**config.mk**
```make
export PLATFORM = ihp-sg13g2
export DESIGN_NAME = snoop_bus_arbiter
export DESIGN_NICKNAME = d
export VERILOG_FILES = /design/src/rtl/snoop_bus_arbiter.sv
export SDC_FILE = /design/constraint.sdc
export NUM_CORES = 1
export LEC_CHECK = 0
export BUFFER_PORTS_ARGS = -buffer_cell sg13g2_buf_2
export CAP_MARGIN = 20
export CORE_MARGIN = 30
export CORE_UTILIZATION = 50
export CTS_BUF_LIST = sg13g2_buf_4 sg13g2_buf_8
export DETAILED_ROUTE_END_ITERATION = 12
export HOLD_SLACK_MARGIN = 0.03
export PLACE_DENSITY = 0.94
export RECOVER_POWER = 100
export SYNTH_ARGS = -nofsm -noshare
export SYNTH_HDL_FRONTEND = slang
export SYNTH_SLANG_ARGS = --single-unit
```
**constraint.sdc**
```tcl
create_clock -name clk -period 1.5 [get_ports clk]
set_input_delay 0.225 -clock clk [delete_from_list [all_inputs] [get_ports clk]]
set_output_delay 0.225 -clock clk [all_outputs]
set_load 0.1 [all_outputs]
```
**src/rtl/snoop_bus_arbiter.sv**
```systemverilog
// snoop_bus_arbiter: bus-side arbiter for a MESI snooping protocol.
// Grants one cache request at a time (round-robin), broadcasts it to every
// snooper, gathers snoop acks plus shared/flush responses, then returns one
// completion to the requester.
//
// Optional feature macro: SNOOP_UPGR_EN
//   defined   -> cmd 11 is broadcast as BusUpgr on bus_upgr
//   undefined -> cmd 11 is promoted to BusRdX and bus_upgr is tied to 0
//
// Handshake: req_valid[i] is held by cache i until req_ready[i] pulses. The
// one-hot req_ready pulse appears in the IDLE cycle where the grant is made,
// and the request is taken on that rising edge. cpl_valid is a one-cycle
// pulse with no back-pressure.
module snoop_bus_arbiter #(
    parameter int NUM_CACHES    = 4,
    parameter int ADDR_W        = 32,
    parameter int SNOOP_TIMEOUT = 15
) (
    input  logic                          clk,
    input  logic                          rst_b,
    input  logic [NUM_CACHES-1:0]         req_valid,
    input  logic [2*NUM_CACHES-1:0]       req_cmd,
    input  logic [ADDR_W*NUM_CACHES-1:0]  req_addr,
    output logic [NUM_CACHES-1:0]         req_ready,
    output logic                          bus_valid,
    output logic [$clog2(NUM_CACHES)-1:0] bus_src,
    output logic                          bus_rd,
    output logic                          bus_rdx,
    output logic                          bus_upgr,
    output logic [ADDR_W-1:0]             bus_addr,
    input  logic [NUM_CACHES-1:0]         snp_ack,
    input  logic [NUM_CACHES-1:0]         snp_shared,
    input  logic [NUM_CACHES-1:0]         snp_flush,
    output logic                          cpl_valid,
    output logic [$clog2(NUM_CACHES)-1:0] cpl_dst,
    output logic                          cpl_shared,
    output logic                          cpl_flush,
    output logic                          cpl_timeout,
    output logic [1:0]                    dbgState
);

    localparam int SRC_W = $clog2(NUM_CACHES);
    localparam int TMR_W = $clog2(SNOOP_TIMEOUT + 1);

    typedef enum logic [1:0] {
        IDLE  = 2'd0,
        BCAST = 2'd1,
        RESP  = 2'd2
    } arbStateT;

    arbStateT state, stateNext;

    logic [SRC_W-1:0]      rrPtr;
    logic [SRC_W-1:0]      srcQ;
    logic [1:0]            cmdQ;
    logic [ADDR_W-1:0]     addrQ;
    logic [NUM_CACHES-1:0] ackMask;
    logic                  sharedAcc;
    logic                  flushAcc;
    logic                  timeoutQ;
    logic [TMR_W-1:0]      timer;

    logic [NUM_CACHES-1:0] eligible;
    logic                  grantFound;
    logic [SRC_W-1:0]      grantIdx;
    logic [SRC_W-1:0]      cand;
    logic [1:0]            grantCmd;

    logic [NUM_CACHES-1:0] nonSrc;
    logic [NUM_CACHES-1:0] ackNow;
    logic [NUM_CACHES-1:0] maskNext;
    logic                  allAcked;
    logic [TMR_W-1:0]      timerNext;
    logic                  timeoutHit;

    // A cache competes only with a real command; cmd 00 never wins a grant.
    always_comb begin
        eligible = '0;
        for (int i = 0; i < NUM_CACHES; i++) begin
            eligible[i] = req_valid[i] && (req_cmd[2*i +: 2] != 2'b00);
        end
    end

    // Round-robin pick: first eligible index from rrPtr upward, wrapping.
    always_comb begin
        grantFound = 1'b0;
        grantIdx   = '0;
        cand       = '0;
        for (int k = 0; k < NUM_CACHES; k++) begin
            cand = SRC_W'((int'(rrPtr) + k) % NUM_CACHES);
            if (!grantFound && eligible[cand]) begin
                grantFound = 1'b1;
                grantIdx   = cand;
            end
        end
    end

    // Command actually broadcast; BusUpgr folds into BusRdX when disabled.
    always_comb begin
        grantCmd = req_cmd[2*grantIdx +: 2];
`ifndef SNOOP_UPGR_EN
        if (grantCmd == 2'b11) begin
            grantCmd = 2'b10;
        end
`endif
    end

    // Snoop bookkeeping for the current cycle; source-cache acks are masked.
    always_comb begin
        nonSrc          = '1;
        nonSrc[srcQ]    = 1'b0;
        ackNow          = snp_ack & nonSrc;
        maskNext        = ackMask | ackNow;
        allAcked        = ((maskNext & nonSrc) == nonSrc);
        timerNext       = timer + TMR_W'(1);
        timeoutHit      = (timerNext == TMR_W'(SNOOP_TIMEOUT));
    end

    // FSM state register.
    always_ff @(posedge clk or negedge rst_b) begin
        if (!rst_b) begin
            state <= IDLE;
        end else begin
            state <= stateNext;
        end
    end

    // Next-state logic: one grant per IDLE, leave BCAST on full ack or timeout.
    always_comb begin
        stateNext = state;
        case (state)
            IDLE:    if (grantFound) stateNext = BCAST;
            BCAST:   if (allAcked || timeoutHit) stateNext = RESP;
            RESP:    stateNext = IDLE;
            default: stateNext = IDLE;
        endcase
    end

    // Transaction datapath: latch at grant, accumulate during BCAST.
    always_ff @(posedge clk or negedge rst_b) begin
        if (!rst_b) begin
            rrPtr     <= '0;
            srcQ      <= '0;
            cmdQ      <= 2'b00;
            addrQ     <= '0;
            ackMask   <= '0;
            sharedAcc <= 1'b0;
            flushAcc  <= 1'b0;
            timeoutQ  <= 1'b0;
            timer     <= '0;
        end else begin
            case (state)
                IDLE: begin
                    if (grantFound) begin
                        srcQ      <= grantIdx;
                        cmdQ      <= grantCmd;
                        addrQ     <= req_addr[ADDR_W*grantIdx +: ADDR_W];
                        ackMask   <= '0;
                        sharedAcc <= 1'b0;
                        flushAcc  <= 1'b0;
                        timeoutQ  <= 1'b0;
                        timer     <= '0;
                        rrPtr     <= (grantIdx == SRC_W'(NUM_CACHES - 1)) ? '0
                                                                          : grantIdx + SRC_W'(1);
                    end
                end
                BCAST: begin
                    ackMask   <= maskNext;
                    sharedAcc <= sharedAcc | (|(snp_shared & ackNow));
                    flushAcc  <= flushAcc  | (|(snp_flush  & ackNow));
                    timer     <= timerNext;
                    // A full ack in the timeout cycle still counts as success.
                    timeoutQ  <= !allAcked;
                end
                default: ;
            endcase
        end
    end

    // Output decode; everything is quiet outside its owning state.
    always_comb begin
        req_ready   = '0;
        bus_valid   = 1'b0;
        bus_src     = '0;
        bus_rd      = 1'b0;
        bus_rdx     = 1'b0;
        bus_upgr    = 1'b0;
        bus_addr    = '0;
        cpl_valid   = 1'b0;
        cpl_dst     = '0;
        cpl_shared  = 1'b0;
        cpl_flush   = 1'b0;
        cpl_timeout = 1'b0;
        dbgState    = state;
        if (state == IDLE && grantFound && rst_b) begin
            req_ready[grantIdx] = 1'b1;
        end
        if (state == BCAST) begin
            bus_valid = 1'b1;
            bus_src   = srcQ;
            bus_addr  = addrQ;
            bus_rd    = (cmdQ == 2'b01);
            bus_rdx   = (cmdQ == 2'b10);
`ifdef SNOOP_UPGR_EN
            bus_upgr  = (cmdQ == 2'b11);
`endif
        end
        if (state == RESP) begin
            cpl_valid   = 1'b1;
            cpl_dst     = srcQ;
            cpl_shared  = sharedAcc;
            cpl_flush   = flushAcc;
            cpl_timeout = timeoutQ;
        end
    end

endmodule

```
# Word level (Yosys, flattened, before mapping)
# Cells that the tools add are included.
dict set report op_classes {
  shifts 2
  order_cmp 8
  bitwise_logic 8
  div_mod_pow 0
  n_eq_ne 10
  muxes 43
  reduce_logical 27
  add_sub_neg 5
  mul 0
}
# operator count
set op_table {}
lappend op_table {{$shiftx 128x8->32} 1}
lappend op_table {{$mux 32} 1}
lappend op_table {{$mux 2} 10}
lappend op_table {{$lt 2x3->1 const B} 6}
lappend op_table {{$mux 1} 18}
lappend op_table {{$and 4x4->4} 4}
lappend op_table {{$pmux 4 s2} 2}
lappend op_table {{$logic_and 1x1->1} 11}
lappend op_table {{$reduce_bool 2->1} 5}
lappend op_table {{$bmux 1 s2} 4}
lappend op_table {{$eq 2x2->1 const B} 4}
lappend op_table {{$mux 4} 2}
lappend op_table {{$reduce_or 4->1} 2}
lappend op_table {{$shiftx 8x4->2} 1}
lappend op_table {{$pmux 1 s2} 3}
lappend op_table {{$reduce_and 2->1} 3}
lappend op_table {{$add 2x1->2 const B} 2}
lappend op_table {{$add 2x2->2 const B} 2}
lappend op_table {{$add 4x1->4 const B} 1}
lappend op_table {{$demux 1 s2} 2}
lappend op_table {{$eq 2x1->1 const B} 2}
lappend op_table {{$eq 4x4->1} 1}
lappend op_table {{$eq 4x4->1 const B} 1}
lappend op_table {{$ge 2x1->1 const B} 2}
lappend op_table {{8 further kinds} 13}
dict set report word_totals {
  mem_bits_ro 0
  mem_bits_rw 0
  latchBits 0
  n_memories 0
  register_bits 51
  elab_cells 113
}

# Longest topological paths before layout
# Gate-level depths: netlist (run 1).
dict set report depth {
  depth_word 19
  depth_mapped 10
  depth_no_buf 6
}

# Worst setup path before layout (run 1)
# No wires, ideal clock.
dict set report synth_path {
  path_type {register -> output}
  startpoint {reg state[1], in the netlist dbgState[1]}
  endpoint {out cpl_dst[0]}
  stages_incl_launch_ff 4
  t_required_ps 1275
  path_slack_ps -594
  n_path_buf 0
  t_arrival_ps 1869
  path_cell_list {dfrbpq_1 inv_1 nor2_1 and2_1}
}
dict set report synth_via {
  elab_chain_len 2
}
# item line
set synth_rtl {}
lappend synth_rtl {{from (decl)} 51} ;# arbStateT state, stateNext;
lappend synth_rtl {{from (signal assigned)} 124} ;# state <= stateNext;
lappend synth_rtl {{$eq 2x2->1} 208} ;# if (state == RESP) begin
lappend synth_rtl {{$mux 2} 208}
lappend synth_rtl {{to (decl)} 35} ;# output logic [$clog2(NUM_CACHES)-1:0] cpl_dst,
# Every way passes these cells.

# Worst setup path after layout (run 1)
dict set report layout_path {
  startpoint {in req_cmd[0]}
  endpoint {out req_ready[2]}
}
dict set report layout_via {
  elab_chain_len 19
  word_cells_on_any_way 32
}
# item line
set layout_rtl {}
lappend layout_rtl {{from (decl)} 22} ;# input logic [2*NUM_CACHES-1:0] req_cmd,
lappend layout_rtl {{$reduce_bool 2->1 (*)} 80} ;# eligible[i] = req_valid[i] && (req_cmd[2*i +: 2] != 2'b00);
lappend layout_rtl {{$logic_and 1x1->1 (*)} 80}
lappend layout_rtl {{$bmux 1 s2} 91} ;# if (!grantFound && eligible[cand]) begin
lappend layout_rtl {{$mux 1 (implied by the code)} 91}
lappend layout_rtl {{$mux 1} 91}
lappend layout_rtl {{$logic_not 1->1} 91}
lappend layout_rtl {{$logic_and 1x1->1} 91}
lappend layout_rtl {{$mux 1} 91}
lappend layout_rtl {{(+3 left out)} --}
lappend layout_rtl {{$logic_not 1->1} 91}
lappend layout_rtl {{$logic_and 1x1->1} 91}
lappend layout_rtl {{$mux 2} 91}
lappend layout_rtl {{$lt 2x3->1 (implied by the code) / $ge 2x1->1 (equally long branches)} 196} ;# req_ready[grantIdx] = 1'b1;
lappend layout_rtl {{$logic_and 1x1->1 (implied by the code)} 196}
lappend layout_rtl {{$mux 1 (implied by the code)} 196}
lappend layout_rtl {{$demux 1 s2} 196}
lappend layout_rtl {{$mux 4 (*)} 195} ;# if (state == IDLE && grantFound && rst_b) begin
lappend layout_rtl {{to (decl)} 24} ;# output logic [NUM_CACHES-1:0] req_ready,
# Mark *: on every way between the ends. The rest lies on a longest branch, timed or not. The select of a mux whose other input is x is not followed.

==> flow_summary.yaml, run 1 <==
worst_setup_path:
  required_ns: 1.27
  r2r_slack_ns: 0.08
  worst-path-max-fanout: 6
  critical_path.startpoint: "req_cmd[0]"
  start_kind: "input port"
  rr_startpoint: "rrPtr[1]$_DFFE_PN0P_"
  reg2reg_depth: 8
  worst_setup_path_end_kind: "primary output"
  worstSetupEndpoint: "req_ready[2]"
  crit_type: "in -> out"
  r2r-end: "addrQ[14]$_DFFE_PN0P_"
  cp.arrival_ns: 1.26
die:
  rows: 31
  io_pins: 204
  start_util_pct: 50.3
  die_width_um: 178
  dieArea_um2: 31500
  fp.dieH_um: 178
  tapCellCount: 0
  core_um2: 13700
power:
  comb_power_share_pct: 61.8
  peakVddDrop_v: 0.0141
  seq_power_share_pct: 32.2
  p_int_mw: 4.74
  cellLeakagePower_nw: 327
  powerDensity_nw_per_um2: 920
  clkPwrFrac_pct: 6.0
  p_sw_mw: 4.38
  switching_share_pct: 48.0
job:
  maxCapViolCount: 0
sta:
  drv_fanout: 0
  slew_headroom_pct: 82.7
  hold_violations: 0
  layout_min_cycle_time_ns: 1.48
  clock.fmax_ghz: 0.675
  worst_pin_slew_ns: 0.434
  timing.final.crit_share_pct: 98.8
  clock_skew_ns: 0.0109
  report.final.slew_viol_count: 0
  setup_tns_ns: 0
  finalSetupViolations: 0
  rsz0062_at_grt: "yes"
synthesis:
  ys_top_cells_by_count: "inv_1 (80), o21ai_1 (59), dfrbpq_1 (51), a22oi_1 (46), nor2_1 (46)"
  synth_cells: 520
  ys_warn_count: 1
  avgSynthCellArea_um2: 13.3
  syn_nets: 674
  ys_types: 28
  synth.cell_area_um2: 6910
  ys.flop_type: "dfrbpq_1"
  yosys.area.top_type: "dfrbpq_1"
  synthTopCellsByArea: "dfrbpq_1 (36%), o21ai_1 (7.7%), a22oi_1 (7.2%)"
  ys_seq_elements: 51
  synth_top_area_share_pct: 36.2
  synth.most_common_cell: "inv_1"
  yosysSeqAreaShare_pct: 36.2
placement:
  dp_hpwl_um: 21000
  gp_congestion: 0.636
  port_buffers: 202
route:
  wl_um: 24900
  antenna_left: 0
  wl_per_cell_um: 31.1
  vias: 5061
  drcViolationCount: 0
  routed_via_density: 6.32
  drt_iter0_drc: 436
  first_pass_iters: 4
layout:
  area_delta_synth_final_pct: 43.3
  fillerInstances: 620
  finish.utilization_pct: 72.2
  fin_nets: 950
  multi_input_area_um2: 3500
  drive_above_1_share_pct: 34.5
  antenna_cells: 0
  ff_latch_area_um2: 2500
clocking:
  cts.sinks: 51
  cts_tree: "done"
  clock_latency_ns: 0.24
  cts.path.max_buffers: 2
  path_clk_slew_ns: 0.05
  cts_buffers: 9
  postCtsHoldBufs: 0
  htree_levels: 3
  clk_root_buffer_cell: "buf_4"
grt:
  grt.overflow.total: 0
  grt_max_degree: 9
  antenna_found_initial: 0
  grt_pass1_vias: 4805
  grt_first_pass_wirelength_um: 35100
  grt_usage_pct: 10.1
run_status:
  run_status: "finished, final reports clean"
worst_hold_path:
  hold_path_class: "in -> reg"
## metal layers
| metal | wire length, µm | share of wire [%] | vias up | global-route usage, % |
|---|---|---|---|---|
| Metal1 | - | - | 2409 | - |
| Metal5 | 0 | 0 | - | 0 |
| Metal4 | 2190 | 8.8 | 0 | 0.526 |
| Metal3 | 11100 | 45 | 386 | 15.8 |
| Metal2 | 11600 | 47 | 2266 | 25.0 |
## flip-flops by register name (all words and copies together) (netlist names)
signal	flops
cmdQ	2
srcQ	2
timeoutQ	1
sharedAcc	1
dbgState	2
ackMask	4
flushAcc	1
rrPtr	2
addrQ	32
timer	4
## power groups by stage
stage	logic [mW]	clock network, mW	registers, mW
2_1_floorplan	3.84	0	2.93
3_3_place_gp	5.21	0	2.93
3_5_place_dp	5.38	0	2.95
4_1_cts	5.44	0.554	2.93
5_1_grt	5.95	0.600	2.98
6_report	5.63	0.548	2.94
## logic make-up (layout without fill, tap and decap cells)
logic type | count (synthesis) | in the layout | share of synthesized area (%)
flip-flops | 51 | 51 | 36.2
buffers and inverters | 132 | 413 | 14.8
other | 1 | 1 | 0.105
multiplexers | 1 | 1 | 0.263
AND/OR/NAND/NOR | 143 | 143 | 19.0
AO/OA/AOI/OAI | 192 | 192 | 29.7
## per-stage QoR
| stage | setup WS, ns | std cells | area [µm²] | hold WS [ns] | power [mW] |
|---|---|---|---|---|---|
| floorplan | -0.118 | 520 | 7040 | 0.262 | 6.77 |
| global placement | -0.0192 | 769 | 9490 | 0.274 | 8.13 |
| detailed placement | -0.108 | 769 | 9490 | 0.286 | 8.33 |
| CTS | -0.00906 | 786 | 9700 | 0.194 | 8.92 |
| global route | -0.0604 | 801 | 9900 | 0.182 | 9.53 |
| finish | 0.0183 | 801 | 9900 | 0.210 | 9.11 |
## cell usage in the layout, fill, tap and decap left out
cell type	count
buf_2	195
inv_1	86
buf_1	84
o21ai_1	59
dfrbpq_1	48
a22oi_1	46
a21oi_1	41
a221oi_1	34
and3_1	33
nor2_1	31
buf_4	23
nand2_1	19
buf_8	16
nor2_2	15
a21o_1	11
nand3_1	8
nand2b_1	7
buf_16	7
and2_2	5
and2_1	4
nor2b_1	4
nor2b_2	4
or2_1	3
nor3_2	3
dfrbpq_2	3
nor3_1	2
inv_2	1
nand4_1	1
inv_4	1
nand2_2	1
nor4_2	1
and4_1	1
a21oi_2	1
nand3b_1	1
mux2_1	1
tielo	1
## area by class of cell
| type | instances | area share, % |
|---|---|---|
| multi-input combinational | 336 | 35.3 |
| timing repair buffer | 316 | 33.1 |
| sequential | 51 | 25.3 |
| inverter | 81 | 4.53 |
| clock buffer | 9 | 1.32 |
| clock inverter | 7 | 0.385 |
| tie | 1 | 0.0733 |
## critical path: stages
cell     delay, ns
buf_2         0.06
o21ai_1       0.16
buf_2         0.14
buf_1         0.10
a21o_1        0.11
a22oi_1       0.09
nor2_2        0.09
nor2b_2       0.15
buf_16        0.12
## repair_timing
action	4_1_cts	5_1_grt
setup endpoints to repair	17	41
gates cloned	0	0
pin swaps	1	7
setup buffers	1	15
gates resized for setup	9	22
endpoints found under the hold margin	0	0
## how the worst min path moves through the flow
stage / start / endpoint / slack, ns / depth (start not counted)
CTS: snp_ack[2] / ackMask[2]$_DFFE_PN0P_ / 0.19 / 3
finish: snp_ack[2] / ackMask[2]$_DFFE_PN0P_ / 0.21 / 3
floorplan: timeoutQ$_DFFE_PN0P_ / timeoutQ$_DFFE_PN0P_ / 0.26 / 2
global placement: timeoutQ$_DFFE_PN0P_ / timeoutQ$_DFFE_PN0P_ / 0.27 / 2
global route: snp_ack[2] / ackMask[2]$_DFFE_PN0P_ / 0.18 / 3
detailed placement: timeoutQ$_DFFE_PN0P_ / timeoutQ$_DFFE_PN0P_ / 0.29 / 2
(Power assumes the default switching activity.)
==> run 2: changes to the inputs <==
--- a/config.mk
+++ b/config.mk
@@ -7,13 +7,16 @@
 export LEC_CHECK = 0
 export BUFFER_PORTS_ARGS = -buffer_cell sg13g2_buf_2
 export CAP_MARGIN = 20
+export CELL_PAD_IN_SITES_DETAIL_PLACEMENT = 1
+export CELL_PAD_IN_SITES_GLOBAL_PLACEMENT = 1
 export CORE_MARGIN = 30
-export CORE_UTILIZATION = 50
+export CORE_UTILIZATION = 36
 export CTS_BUF_LIST = sg13g2_buf_4 sg13g2_buf_8
 export DETAILED_ROUTE_END_ITERATION = 12
 export HOLD_SLACK_MARGIN = 0.03
-export PLACE_DENSITY = 0.94
+export PLACE_DENSITY = 0.93
 export RECOVER_POWER = 100
 export SYNTH_ARGS = -nofsm -noshare
 export SYNTH_HDL_FRONTEND = slang
 export SYNTH_SLANG_ARGS = --single-unit
+export TNS_END_PERCENT = 30
==> run 2 against run 1 <==
Net effect: combinational power rose by 14%; count of clock-buffer cells in the layout unchanged; design area up 4.4%; via count is 3.0% lower; sequential power barely moved; critical path depth down 3; die area increased by 25%.
==> flow_summary.yaml, run 2 (synthesis results as in run 1) <==
worst_hold_path:
  holdPathEnd: "addrQ[21]$_DFFE_PN0P_"
  hold_path_class: "in -> reg"
  min_from: "req_addr[21]"
  holdPathStages: 3
layout:
  drive_above_1_share_pct: 38.7
  design_area_um2: 10300
  reg.largest.list: "addrQ: 32 flops, ackMask: 4 flops, timer: 4 flops"
  antenna_cells: 0
  mostFrequentLayoutCell: "buf_2"
  area_delta_synth_final_pct: 49.6
  fin_nets: 937
  final_cell_mix: "buf_2 (198), inv_1 (84), o21ai_1 (59), dfrbpq_1 (47)"
  largest_reg_flops: 32
  top_register: "addrQ"
clocking:
  cts_buffers: 9
  htree_levels: 3
  cts.sinks: 51
  cts_tree: "done"
  postCtsHoldBufs: 0
  path_clk_slew_ns: 0.05
  clk_root_buffer_cell: "buf_4"
  cts.path.max_buffers: 2
  clock_latency_ns: 0.24
die:
  start_util_pct: 36.7
  core_um2: 18800
  tapCellCount: 0
  die_width_um: 199
  fp.dieH_um: 199
  io_pins: 204
  rows: 36
  dieArea_um2: 39400
worst_setup_path:
  rr_startpoint: "rrPtr[1]$_DFFE_PN0P_"
  cp.arrival_ns: 1.24
  worst-path-max-fanout: 6
  r2r-end: "addrQ[28]$_DFFE_PN0P_"
  start_kind: "register"
  r2r_slack_ns: 0.09
  required_ns: 1.27
  path_buf_inv: 3
  crit_type: "reg -> out"
  crit_chain: "buf_4, nor2_1, nor4_2, nor2b_1, buf_2, buf_16"
  cp_slowest_cell: "dfrbpq_2"
  worst_setup_path_end_kind: "primary output"
  reg2reg_depth: 8
  cp_top_family: "simple AND/OR/NAND/NOR gates"
  cp_slowest_stage_delay_ns: 0.24
sta:
  timing.final.crit_share_pct: 97.8
  worst_pin_slew_ns: 0.274
  clock_skew_ns: 0.00810
  rsz0062_at_grt: "yes"
  slew_headroom_pct: 89.1
  hold_violations: 0
  setup_tns_ns: 0
  clock.fmax_ghz: 0.682
  drv_fanout: 0
  layout_min_cycle_time_ns: 1.47
  finalSetupViolations: 0
  report.final.slew_viol_count: 0
placement:
  dp_hpwl_um: 23900
  port_buffers: 202
  gp_congestion: 0.643
  detailed_place.area_um2: 9860
grt:
  grt.overflow.total: 0
  grt_pass1_vias: 5152
  grt_usage_pct: 9.40
  grt_max_degree: 9
  antenna_found_initial: 0
  grt_first_pass_wirelength_um: 40400
route:
  vias: 4908
  drt_iter0_drc: 406
  wl_um: 28300
  wl_per_cell_um: 36.1
  drcViolationCount: 0
  routed_via_density: 6.24
  first_pass_iters: 4
  antenna_left: 0
power:
  powerDensity_nw_per_um2: 961
  p_total_mw: 9.93
  peakVddDrop_v: 0.0127
  cellLeakagePower_nw: 529
run_status:
  run_status: "finished, final reports clean"
job:
  maxCapViolCount: 0
[run 2: changes by cell type in the layout (fill, tap and decap cells not counted), moves of 2 or more]
| cell | previous run | this run |
|---|---|---|
| buf_1 | 84 | 46 |
| inv_1 | 86 | 84 |
| buf_2 | 195 | 198 |
| nor2_1 | 31 | 27 |
| nor2_2 | 15 | 19 |
| nor2b_1 | 4 | 6 |
| buf_16 | 7 | 15 |
| buf_8 | 16 | 29 |
| nor2b_2 | 4 | 2 |
[run 2: where the power goes]
| part | total (mW) | switching (mW) | internal, mW |
|---|---|---|---|
| Combinational | 6.43 | 4.03 | 2.40 |
| Sequential | 2.95 | 0.226 | 2.73 |
| Clock | 0.547 | 0.315 | 0.232 |
| Total | 9.93 | 4.57 | 5.36 |
[run 2: how the worst max path moves through the flow]
| stage | endpoint | cells after the start | startpoint | slack (ns) |
|---|---|---|---|---|
| global placement | addrQ[28]$_DFFE_PN0P_ | 11 | req_cmd[5] | 0.002 |
| CTS | bus_addr[23] | 6 | dbgState[1]$_DFFE_PN0P_ | -0.01 |
| floorplan | req_ready[1] | 8 | req_cmd[5] | -0.31 |
| global route | req_ready[3] | 6 | rrPtr[1]$_DFFE_PN0P_ | -0.07 |
| finish | req_ready[3] | 6 | rrPtr[1]$_DFFE_PN0P_ | 0.03 |
| detailed placement | addrQ[12]$_DFFE_PN0P_ | 9 | req_cmd[3] | -0.09 |
[run 2: area by class of cell]
cell class | instances | area, µm²
clock inverter | 5 | 27.2
multi-input combinational | 336 | 3500
timing repair buffer | 303 | 3710
sequential | 51 | 2510
fill | 1363 | 8480
tie | 1 | 7.26
clock buffer | 9 | 131
inverter | 81 | 448
[run 2: per-stage QoR]
step           util, %  instances  hold slack, ns  setup slack, ns
4_1_cts           54.3        781           0.204          -0.0149
6_report          54.9        786           0.218           0.0331
2_1_floorplan        -        520           0.262           -0.306
3_5_place_dp      52.4        764           0.289          -0.0947
5_1_grt           54.9        786           0.192          -0.0720
3_3_place_gp      52.4        764           0.273          0.00171
[run 2: worst min-delay path, stage by stage]
cell and delay, ns:
buf_2 0.05, a221oi_1 0.06, a22oi_1 0.06
[run 2: routing by layer]
layer / track usage (%) / routed length [µm] / vias to the layer above
Metal1: - / - / 2382
Metal2: 22.8 / 13900 / 2356
Metal3: 15.4 / 13100 / 168
Metal4: 0.224 / 1340 / 2
Metal5: 0 / 42 / -
[run 2: what timing repair did]
item,in CTS,in global routing
pin swaps,4,3
endpoints found under the setup margin,27,40
setup buffers,3,5
gates resized for setup,35,17
hold endpoints to repair,0,0
==> run 3: changes to the inputs <==
--- a/config.mk
+++ b/config.mk
@@ -7,7 +7,7 @@
 export LEC_CHECK = 0
 export BUFFER_PORTS_ARGS = -buffer_cell sg13g2_buf_2
 export CAP_MARGIN = 20
-export CELL_PAD_IN_SITES_DETAIL_PLACEMENT = 1
+export CELL_PAD_IN_SITES_DETAIL_PLACEMENT = 0
 export CELL_PAD_IN_SITES_GLOBAL_PLACEMENT = 1
 export CORE_MARGIN = 30
 export CORE_UTILIZATION = 36
@@ -16,6 +16,7 @@
 export HOLD_SLACK_MARGIN = 0.03
 export PLACE_DENSITY = 0.93
 export RECOVER_POWER = 100
+export REMOVE_ABC_BUFFERS = 1
 export SYNTH_ARGS = -nofsm -noshare
 export SYNTH_HDL_FRONTEND = slang
 export SYNTH_SLANG_ARGS = --single-unit
==> run 3 against run 2 <==
Net effect: the run now ends with setup timing unresolved; maximum frequency decreased by 2.3%; largest cell class unchanged; sequential cell count unchanged; utilization decreased by 0.93 points; combinational power decreased by 10%; via count decreased by 3.1%; setup slack got worse by 0.034 ns; worst hold slack about the same; largest power group unchanged; global-route usage decreased by 1.4 points; wire length decreased by 14%; clock power increased by 0.7%.
==> flow_summary.yaml, run 3 (synthesis results as in run 1) <==
run_status:
  run_status: "finished, violations left"
  violations: "setup timing"
grt:
  grt.overflow.total: 0
  grt_first_pass_wirelength_um: 35100
  antenna_found_initial: 0
  grt_pass1_vias: 4748
  grt_usage_pct: 7.96
  grt_max_degree: 9
sta:
  holdWs_ns: 0.218
  worst_pin_slew_ns: 0.422
  hold_violations: 0
  setup_tns_ns: -0.00115
  drv_fanout: 0
  rsz0062_at_grt: "yes"
  clock_skew_ns: 0.0108
  report.final.slew_viol_count: 0
  finalSetupViolations: 1
  clock.fmax_ghz: 0.666
  timing.final.crit_share_pct: 100
  layout_min_cycle_time_ns: 1.50
  slew_headroom_pct: 83.2
  layout_setup_ws_ns: -0.00115
die:
  die_width_um: 199
  dieArea_um2: 39400
  tapCellCount: 0
  rows: 36
  fp.dieH_um: 199
  start_util_pct: 36.7
  io_pins: 204
  core_um2: 18800
placement:
  port_buffers: 202
  dp_hpwl_um: 20700
  gp_congestion: 0.612
  detailed_place.area_um2: 9690
  dp_slack_ns: -0.221
worst_setup_path:
  crit_top_cell: "buf_2"
  start_kind: "input port"
  reg2reg_depth: 10
  crit_type: "in -> out"
  crit_chain: "buf_2, o21ai_1, buf_4, nand2_1, a221oi_1, buf_2, nor2b_2, buf_16"
  path_buf_inv: 4
  cp.depth: 8
  cp_slowest_cell: "a221oi_1"
  worst_setup_path_end_kind: "primary output"
  required_ns: 1.27
  rr_startpoint: "rrPtr[1]$_DFFE_PN0P_"
  cp_top_family: "buffers and inverters"
  worst-path-max-fanout: 8
  cp.arrival_ns: 1.28
  cp_slowest_stage_delay_ns: 0.22
  critical_path.startpoint: "req_cmd[0]"
layout:
  antenna_cells: 0
  drive_above_1_share_pct: 34.6
  finish.utilization_pct: 54.0
  area_delta_synth_final_pct: 47.1
  reg.largest.list: "addrQ: 32 flops, ackMask: 4 flops, timer: 4 flops"
  final_cell_mix: "buf_2 (198), inv_1 (83), buf_1 (70), o21ai_1 (59), dfrbpq_1 (50)"
  design_area_um2: 10200
  fillerInstances: 1111
  largest_reg_flops: 32
  top_register: "addrQ"
  fin_nets: 961
  mostFrequentLayoutCell: "buf_2"
route:
  wl_metal4_um: 987
  wl_per_cell_um: 30.0
  drcViolationCount: 0
  antenna_left: 0
  drt_iter0_drc: 404
  vias: 4756
  wl_um: 24300
  routed_via_density: 5.87
  first_pass_iters: 5
  wl_metal2_um: 12200
  wl_metal3_um: 11100
clocking:
  htree_levels: 3
  cts_tree: "done"
  clock_latency_ns: 0.24
  cts.path.max_buffers: 2
  clk_root_buffer_cell: "buf_4"
  postCtsHoldBufs: 0
  cts_buffers: 9
  cts.sinks: 51
  path_clk_slew_ns: 0.05
power:
  cellLeakagePower_nw: 615
  peakVddDrop_v: 0.0350
  powerDensity_nw_per_um2: 910
worst_hold_path:
  holdPathStages: 3
  min_from: "snp_ack[2]"
  hold_path_class: "in -> reg"
job:
  maxCapViolCount: 0
==> run 3: changes by cell type in the layout (fill, tap and decap cells not counted), sizes merged <==
| cell | previous run | this run |
|---|---|---|
| buf | 312 | 336 |
==> run 3: final timing paths <==
check,end,slack [ns]
worst max-delay path,req_ready[1],-0.001
worst min-delay path,ackMask[2]$_DFFE_PN0P_,0.22
max in group asynchronous,addrQ[6]$_DFFE_PN0P_,0.68
min in group asynchronous,timer[0]$_DFFE_PN0P_,0.24
worst max register to register,addrQ[26]$_DFFE_PN0P_,0.09
worst min register to register,addrQ[6]$_DFFE_PN0P_,0.31
==> run 3: cell type report <==
cell class | instances | area (µm²) | share of cell area [%]
Clock buffer | 9 | 131 | 1.29
Clock inverter | 5 | 27.2 | 0.268
Inverter | 81 | 446 | 4.39
Multi-Input combinational cell | 336 | 3430 | 33.8
Sequential cell | 51 | 2500 | 24.6
Tie cell | 1 | 7.26 | 0.0714
Timing Repair Buffer | 327 | 3620 | 35.6
==> run 3: per-stage QoR <==
stage / total power, mW / std cells
6_report: 9.24 / 810
3_3_place_gp: 8.26 / 788
2_1_floorplan: 6.41 / 469
3_5_place_dp: 8.39 / 790
4_1_cts: 9.06 / 807
5_1_grt: 9.70 / 810
==> run 3: worst reg2reg max path: stages (launching register included) <==
cell      delay [ns]
dfrbpq_2        0.21
inv_2           0.06
or2_1           0.11
nand2_1         0.06
a221oi_1        0.18
buf_2           0.14
buf_8           0.07
buf_2           0.12
buf_1           0.12
a221oi_1        0.09
a22oi_1         0.10
==> run 3: per-layer routing <==
layer | GRT usage (%) | share of wire (%) | vias up
Metal3 | 13.0 | 46 | 188
Metal1 | - | - | 2427
Metal5 | 0 | 0 | -
Metal2 | 19.2 | 50 | 2141
Metal4 | 0.258 | 4.1 | 0
==> run 3: power breakdown <==
part / switching (mW) / internal (mW)
Clock: 0.318 / 0.232
Sequential: 0.186 / 2.72
Combinational: 3.79 / 1.99
==> run 3: timing repair <==
item / in CTS / in global routing
resized for setup: 20 / 30
endpoints found under the setup margin: 16 / 44
setup buffers: 3 / 3
pin swaps: 1 / 2
